## src/rtl/complement_pkg.sv

```systemverilog
// Shared types and constants for the complement capture block.
package complement_pkg;
  typedef enum logic [1:0] {
    ST_IDLE,
    ST_SETTLE,
    ST_HOLD
  } state_e;

  localparam int unsigned CNT_W   = 4;
  localparam logic [7:0]  MIN_NEG = 8'h80;
endpackage

```

## src/rtl/complement_capture_settle_counter.sv

```systemverilog
// Settle down-counter: loads a start value, decrements while enabled,
// and flags done while the count sits at 1.
module settle_counter
  import complement_pkg::*;
(
  input  logic             clk,
  input  logic             rst_n,
  input  logic             load,
  input  logic [CNT_W-1:0] load_val,
  input  logic             en,
  output logic             done
);

  logic [CNT_W-1:0] count_d, count_q;

  always_comb begin
    count_d = count_q;
    if (load) begin
      count_d = load_val;
    end else if (en && (count_q != '0)) begin
      count_d = count_q - 1'b1;
    end
  end

  always_ff @(posedge clk or negedge rst_n) begin
    if (!rst_n) begin
      count_q <= '0;
    end else begin
      count_q <= count_d;
    end
  end

  assign done = (count_q == CNT_W'(1));

endmodule

```

## src/rtl/complement_capture.sv

```systemverilog
// Drives an operand to an external complementer, waits a fixed settle time,
// then captures negate/abs result. Optional out_ovf under COMPLEMENT_OVF_EN.
//
// state     | meaning
// ST_IDLE   | ready for an operand, in_ready=1
// ST_SETTLE | operand on cmp_a, waiting for the complementer to settle
// ST_HOLD   | result presented, waiting for out_ready
module complement_capture
  import complement_pkg::*;
#(
  parameter int unsigned SETTLE_CYCLES = 4
) (
  input  logic       clk,
  input  logic       rst_n,
  input  logic       in_valid,
  output logic       in_ready,
  input  logic [7:0] in_data,
  input  logic       in_op,
  output logic [7:0] cmp_a,
  input  logic [7:0] cmp_w,
  output logic       out_valid,
`ifdef COMPLEMENT_OVF_EN
  output logic       out_ovf,
`endif
  input  logic       out_ready,
  output logic [7:0] out_data
);

  state_e     state_d, state_q;
  logic [7:0] cmp_a_d, cmp_a_q;
  logic [7:0] out_data_d, out_data_q;
  logic       out_valid_d, out_valid_q;
  logic       in_ready_d, in_ready_q;
  logic       op_d, op_q;
  logic       cnt_load, cnt_en, cnt_done;
  logic       neg_sel;
  logic [7:0] result;
`ifdef COMPLEMENT_OVF_EN
  logic       ovf_d, ovf_q;
`endif

  settle_counter u_settle_counter (
    .clk      (clk),
    .rst_n    (rst_n),
    .load     (cnt_load),
    .load_val (CNT_W'(SETTLE_CYCLES)),
    .en       (cnt_en),
    .done     (cnt_done)
  );

  // Abs mode only takes the complement for negative operands.
  assign neg_sel = ~op_q | cmp_a_q[7];
  assign result  = neg_sel ? cmp_w : cmp_a_q;

  always_comb begin
    state_d     = state_q;
    cmp_a_d     = cmp_a_q;
    op_d        = op_q;
    out_data_d  = out_data_q;
    out_valid_d = out_valid_q;
    in_ready_d  = in_ready_q;
    cnt_load    = 1'b0;
    cnt_en      = 1'b0;
`ifdef COMPLEMENT_OVF_EN
    ovf_d       = ovf_q;
`endif
    case (state_q)
      ST_IDLE: begin
        if (in_valid) begin
          cmp_a_d    = in_data;
          op_d       = in_op;
          cnt_load   = 1'b1;
          in_ready_d = 1'b0;
          state_d    = ST_SETTLE;
        end
      end
      ST_SETTLE: begin
        cnt_en = 1'b1;
        if (cnt_done) begin
          out_data_d  = result;
          out_valid_d = 1'b1;
`ifdef COMPLEMENT_OVF_EN
          ovf_d       = neg_sel && (cmp_a_q == MIN_NEG);
`endif
          state_d     = ST_HOLD;
        end
      end
      ST_HOLD: begin
        if (out_ready) begin
          out_valid_d = 1'b0;
          in_ready_d  = 1'b1;
          state_d     = ST_IDLE;
        end
      end
      default: begin
        out_valid_d = 1'b0;
        in_ready_d  = 1'b1;
        state_d     = ST_IDLE;
      end
    endcase
  end

  always_ff @(posedge clk or negedge rst_n) begin
    if (!rst_n) begin
      state_q     <= ST_IDLE;
      cmp_a_q     <= '0;
      op_q        <= 1'b0;
      out_data_q  <= '0;
      out_valid_q <= 1'b0;
      in_ready_q  <= 1'b1;
`ifdef COMPLEMENT_OVF_EN
      ovf_q       <= 1'b0;
`endif
    end else begin
      state_q     <= state_d;
      cmp_a_q     <= cmp_a_d;
      op_q        <= op_d;
      out_data_q  <= out_data_d;
      out_valid_q <= out_valid_d;
      in_ready_q  <= in_ready_d;
`ifdef COMPLEMENT_OVF_EN
      ovf_q       <= ovf_d;
`endif
    end
  end

  assign in_ready  = in_ready_q;
  assign cmp_a     = cmp_a_q;
  assign out_data  = out_data_q;
  assign out_valid = out_valid_q;
`ifdef COMPLEMENT_OVF_EN
  assign out_ovf   = ovf_q;
`endif

endmodule
```

## config.mk

```make
export PLATFORM = asap7
export DESIGN_NAME = complement_capture
export DESIGN_NICKNAME = d
export VERILOG_FILES = /design/src/rtl/complement_pkg.sv /design/src/rtl/complement_capture_settle_counter.sv /design/src/rtl/complement_capture.sv
export SDC_FILE = /design/constraint.sdc
export NUM_CORES = 1
export LEC_CHECK = 0
export ABC_AREA = 1
export BUFFER_PORTS_ARGS = -buffer_cell BUFx3_ASAP7_75t_R
export CORE_MARGIN = 1
export CORE_UTILIZATION = 46
export CORNER = TC
export CTS_CLUSTER_DIAMETER = 5
export CTS_CLUSTER_SIZE = 25
export DETAILED_ROUTE_END_ITERATION = 6
export PLACE_DENSITY = 0.72
export REMOVE_ABC_BUFFERS = 1
export SLEW_MARGIN = 20
export SYNTH_ARGS = -nofsm -noshare
export SYNTH_HDL_FRONTEND = slang
export SYNTH_SLANG_ARGS = --single-unit
```

## constraint.sdc

```tcl
# times in ps, capacitances in fF
create_clock -name clk -period 470 [get_ports clk]
set_input_delay 23.5 -clock clk [delete_from_list [all_inputs] [get_ports clk]]
set_output_delay 23.5 -clock clk [all_outputs]
set_load 2 [all_outputs]
```

Yosys cells after proc, flatten, opt, wreduce, memory -nomap -nowiden:

Cells that the tools add are included.

* add/subtract/negate cells: 1
* eq/ne operators: 6
* mux-type cells: 16
* bitwise gates (word level): 4
* reduce and logical (&&, ||, !) cells: 9

Operators with widths (count)
* 3-bit AND reduction: 3
* 4-bit two-way mux: 2
* 8-bit two-way mux: 1
* 1-bit two-way mux: 7
* 2-bit two-way mux: 3
* 2-bit inequality test, second input constant: 3
* 1-bit one-hot mux with 3 select lines: 2
* 2-bit one-hot mux with 3 select lines: 1
* 4-bit by 1-bit == test with 1-bit output, second input constant: 1
* 2-bit AND reduction: 2
* 4-bit nonzero test: 1
* 4-bit by 1-bit subtractor with 4-bit output, second input constant: 1
* 1-bit NOT: 3
* 2-bit by 1-bit == test with 1-bit output, second input constant: 1
* 2-bit == test, second input constant: 1
* 2-bit logical NOT: 1
* 2-bit nonzero test: 1
* 1-bit logical AND: 1
* 1-bit bitwise OR: 1

* flip-flop bits (word level): 25
* output and inout bits: 18

Logic depth before layout (Yosys ltp):

* depth in word-level cells: 5
* gate-level depth with buffers: 6

By module:

Synthesis repeated with hierarchy kept, for this count alone.

* cells, all modules: 154
* area total of the unflattened synthesis: 23.386 µm²

Modules (own cells, without submodules)
* complement_capture: instances 1, cells each 117, area an instance 18.458 µm², seq. area each 7.961 µm²
* settle_counter: instances 1, cells each 37, area an instance 4.928 µm², seq. area each 1.516 µm²

Worst setup path after synthesis:

Ideal clock, no wire load.

* path type: register to register
* start point: reg cmp_a_q[7] (netlist: cmp_a[7])
* end point: reg out_data_q[4] (netlist: out_data[4])
* library setup time: 28.0 ps
* arrival time: 174.9 ps
* required time: 442.0 ps
* path slack: 267.0 ps
* stages on the path, launching flop included: 7
* cell sequence: DFFASRHQNx1 > INVx4 > NOR2x2 > BUFx12f > NAND2x1 > OAI21x1 > OAI21x1

* cells in the longest elaborated chain, start to end: 2

RTL lines
* start, declared: line complement_capture.sv:30 `logic [7:0] cmp_a_d, cmp_a_q;`
* start signal, assigned: line complement_capture.sv:116 `cmp_a_q <= cmp_a_d;`
* 1-bit bitwise OR: line complement_capture.sv:52 `assign neg_sel = ~op_q | cmp_a_q[7];`
* 8-bit two-way mux: line complement_capture.sv:53 `assign result = neg_sel ? cmp_w : cmp_a_q;`
* end signal, assigned: line complement_capture.sv:118 `out_data_q <= out_data_d;`
* end, declared: line complement_capture.sv:31 `logic [7:0] out_data_d, out_data_q;`

No other way between the ends.
A chain may end at the register's enable or synchronous reset.

Worst setup path after layout:

* start point: reg u_settle_counter.count_q[1]
* end point: reg out_data_q[5] (netlist: out_data[5])

* cells in the longest elaborated chain, start to end: 2

RTL lines
* start, declared: line complement_capture_settle_counter.sv:14 `logic [CNT_W-1:0] count_d, count_q;`
* start signal, assigned: line complement_capture_settle_counter.sv:29 `count_q <= count_d;`
* 4-bit by 1-bit == test with 1-bit output: line complement_capture_settle_counter.sv:33 `assign done = (count_q == CNT_W'(1));`
* 2-bit AND reduction (no source line)

No other way between the ends.

==> tab_implementation.tex <==
\begin{tabular}{lr}
\hline
Metric & Value \\
\hline
\multicolumn{2}{l}{\textbf{Outcome}} \\
\quad Status & completed \\
\multicolumn{2}{l}{\textbf{Critical path}} \\
\quad Reg-to-reg startpoint & u\_settle\_counter.count\_q[1] \\
\quad Data arrival time of the worst path & around 250 ps \\
\quad Crit path required time & roughly 500 ps \\
\quad Worst setup EP type & register \\
\quad CP startpoint kind & register \\
\quad CP startpoint & u\_settle\_counter.count\_q[1] \\
\quad Last element of the critical path & out\_data[5] \\
\quad Critical Setup Path Class & reg2reg \\
\quad FF-to-FF setup slack & $\sim$250 ps \\
\quad Critical Path Fanout Max & 9 \\
\quad Worst R2R Path Depth & 5 \\
\quad Endpoint of the most critical register-to-register path & out\_data[5] \\
\multicolumn{2}{l}{\textbf{Synthesis}} \\
\quad Synthesized-area fraction occupied by adder cells & 0\% \\
\quad Number of warnings printed during yosys synthesis & 1 \\
\quad Number of distinct library cells after synthesis & 23 \\
\quad Total standard cell area after synthesis & 19.46 sq um \\
\quad Compound-Gate Fraction of Synth Area & 24.87\% \\
\quad Part of the Yosys area used for sequential elements & between 40\% and 50\% \\
\quad Synthesized area per cell & 0.1486 sq um \\
\quad Share of synthesized cell area in and, or, nand and nor gates & between 15 and 20\% \\
\quad \#FFs+latches synth & 25 \\
\quad Main combinational cell family by area after synthesis & compound AO/OA/AOI/OAI gates \\
\quad Synthesized netlist cell count & around 130 \\
\quad Xor/xnor share of the synthesized area & 0\% \\
\multicolumn{2}{l}{\textbf{Floorplan}} \\
\quad Die extent in y & around 8.5 um \\
\quad Die X-Extent & 8.504 um \\
\quad Overall die area & 72.32 sq um \\
\quad Standard cell core area & 39.91 sq um \\
\quad Effective utilization at floorplan & 48.78\% \\
\quad Total I/O pin count & 39 \\
\quad Row cnt & 23 \\
\multicolumn{2}{l}{\textbf{Route}} \\
\quad Detailed-route via count & 1,398 \\
\quad Post-detailed-route wirelength per cell & 1.320 um \\
\quad Count of TritonRoute iterations in the first routing pass & 2 \\
\quad Detail-routed via count per cell & 5.256 \\
\quad Final antenna-violating net count & 0 \\
\quad Detailed Route Iter0 Violations & 58 \\
\quad Number of DRC violations after detailed routing & 0 \\
\quad Total wire length & around 350 um \\
\multicolumn{2}{l}{\textbf{Global route}} \\
\quad Leftover overflow at the end of global routing & 0 \\
\quad First-pass GRT wire length & around 580 um \\
\quad Pin count of the biggest net entering global routing & 26 \\
\quad Vias in the first global route & 1,416 \\
\quad Global-route usage over all layers & 6.571\% \\
\multicolumn{2}{l}{\textbf{STA}} \\
\quad Unrepaired setup endpoints after global routing & no \\
\quad Sum of negative setup slack & 0 ps \\
\quad Final Cycle Share & 45.80\% \\
\quad Tightest slew margin relative to the limit & 65.50\% \\
\quad Post-Route Skew & 4.063 ps \\
\quad Setup-violating endpoint count in the final report & 0 \\
\quad Max frequency & 4646 MHz \\
\quad Pin slew with the least headroom to its limit & around 110 ps \\
\quad Final slew viol count & 0 \\
\quad Clock period minus final worst setup slack & 215.3 ps \\
\quad Final hold violations & 0 \\
\multicolumn{2}{l}{\textbf{Clocking}} \\
\quad TritonCTS clock tree & done \\
\quad Clock-pin slew on the worst setup and hold paths & about 42 ps \\
\quad Clock root buffer & BUFx2\_ASAP7\_75t\_R \\
\quad Worst-Skew Late Latency & 50 ps \\
\quad Number of sinks driven by the clock tree & 25 \\
\quad Total number of H-tree levels & 1 \\
\quad Total clock buffers created by CTS & 3 \\
\quad Total of cells resized after clock tree synthesis & 0 \\
\quad Maximum clock insertion buffer count & 2 \\
\multicolumn{2}{l}{\textbf{Flow run}} \\
\quad Maximum Capacitance Violations & 0 \\
\multicolumn{2}{l}{\textbf{Power and ir drop}} \\
\quad Power per Cell Area & 13,630 nW/um\^{}2 \\
\quad Sequential fraction of design power & 35.8\% \\
\quad Static Leak & approximately 17 nW \\
\quad Combinational share of power & a little under three fifths \\
\quad Internal power summed over all cells & 0.0002010 W \\
\quad Switching power & 0.0001654 W \\
\quad Worst vdd rail ir drop & 0.004144 V \\
\quad Total power consumption of the routed design & 0.0003664 W \\
\quad Share of total power in the clock network & around 7.5\% \\
\quad Switching power share of the total & between 40\% and 50\% \\
\multicolumn{2}{l}{\textbf{Cells and area}} \\
\quad Synth-to-layout area growth & 38.13\% \\
\quad Area taken by multi-input logic gates & slightly above 8 sq um \\
\quad Share of final-layout standard cells stronger than drive strength 1 & between 30 and 40\% \\
\quad Filler Cell Count & $\sim$220 \\
\quad Antenna Cells & 0 \\
\quad Most frequent cells in the layout & BUFx3\_ASAP7\_75t\_R, BUFx2\_ASAP7\_75t\_R, OAI21x1\_ASAP7\_75t\_R, DFFASRHQNx1\_ASAP7\_75t\_R, TIEHIx1\_ASAP7\_75t\_R \\
\quad Most common cell after layout, fill and taps aside & BUFx3\_ASAP7\_75t\_R \\
\quad Sequential standard cell area & 9.477 sq um \\
\quad Total number of nets in the final design & roughly 240 \\
\multicolumn{2}{l}{\textbf{Placed design}} \\
\quad Detailed placer's ending HPWL & $\sim$260 um \\
\quad Placer's final routability congestion estimate & 0.5137 \\
\quad Port bufs & 38 \\
\multicolumn{2}{l}{\textbf{Worst hold path}} \\
\quad Type of the most critical hold path & in2reg \\
\hline
\end{tabular}
-- how the worst min path moves through the flow --
stage	end	cells past startpoint	slack, ps	from
4_1_cts	cmp_a[7]	3	0.5	in_data[7]
5_1_grt	cmp_a[2]	3	-0.8	in_data[2]
6_report	cmp_a[1]	3	1	in_data[1]
2_1_floorplan	in_ready	0	-3	rst_n
3_3_place_gp	cmp_a[0]	1	34	rst_n
3_5_place_dp	cmp_a[3]	1	34	rst_n
-- power groups by stage --
stage	Sequential [W]	Combinational, W	Clock (W)
6_report	0.000131	0.000208	0.0000275
3_3_place_gp	0.000133	0.000204	0
2_1_floorplan	0.000131	0.000155	0
4_1_cts	0.000132	0.000210	0.0000276
5_1_grt	0.000134	0.000219	0.0000293
3_5_place_dp	0.000134	0.000206	0
-- final cells by class --
cell class / instances / share of cell area [%]
multi-input combinational: 78 / 30.91
timing repair buffer: 64 / 19.41
inverter: 24 / 4.284
clock buffer: 4 / 1.085
tie: 25 / 4.067
sequential: 25 / 35.25
tap: 46 / 4.989
-- cell families (layout without fill, tap and decap cells) --
group,count (synthesis),in the layout
buffers and inverters,27,92
DFF,25,25
and+or+nand+nor,34,34
other,1,25
AOI/OAI and AO/OA,44,44
-- cell usage after synthesis (all sizes together) --
library cell  number  area share [%]
NAND2             14             6.6
INV               24             5.9
NAND3              1             1.5
AOI211             1            0.90
TIEHI              1            0.22
AND3               3             1.9
OR3                1            0.45
BUF                3             2.5
AOI21              3             1.8
AND2               2            0.90
DFFASRHQN         25              49
NOR2              13             6.4
OA21               2             1.0
AO21              11             4.9
OAI21             27              16
-- sequential cells by signal, summed over array words and instances, names as in the netlist --
name                      count
op_q                          1
out_valid                     1
u_settle_counter.count_q      4
state_q                       2
out_data                      8
cmp_a                         8
in_ready                      1
-- repair_timing --
action	4_1_cts	5_1_grt
hold buffers	22	4
endpoints found under the hold margin	44	4
setup buffers	0	0
-- worst max-delay path, cell delays in order, from the launching register on --
cell,delay [ps]
DFFASRHQNx1_ASAP7_75t_R,83
INVx2_ASAP7_75t_R,19
NOR2x1_ASAP7_75t_R,26
NAND2x2_ASAP7_75t_R,39
OAI21x1_ASAP7_75t_R,18
OAI21x1_ASAP7_75t_R,10
-- stage by stage --
step / hold slack [ps] / setup slack [ps] / cells / cell area (sq um) / utilization [%]
2_1_floorplan: -3.168 / 269.4 / 152 / 20.03 / -
3_3_place_gp: 34.28 / 260.8 / 236 / 24.70 / 61.89
3_5_place_dp: 34.37 / 258.4 / 236 / 24.70 / 61.89
4_1_cts: 0.4700 / 255.1 / 262 / 26.59 / 66.64
5_1_grt: -0.7876 / 247.4 / 266 / 26.89 / 67.37
6_report: 1.215 / 254.7 / 266 / 26.89 / 67.37
-- layer usage --
| layer | up-vias | wire [um] | GRT usage (%) |
|---|---|---|---|
| M1 | 566 | - | - |
| M2 | 734 | 127 | 12.58 |
| M3 | 73 | 171 | 13.44 |
| M4 | 25 | 33 | 2.740 |
| M5 | 0 | 19 | 3.562 |
| M6 | 0 | 0 | 0 |
| M7 | - | 0 | 0 |
No activity file was read; power rests on OpenSTA's default activity.
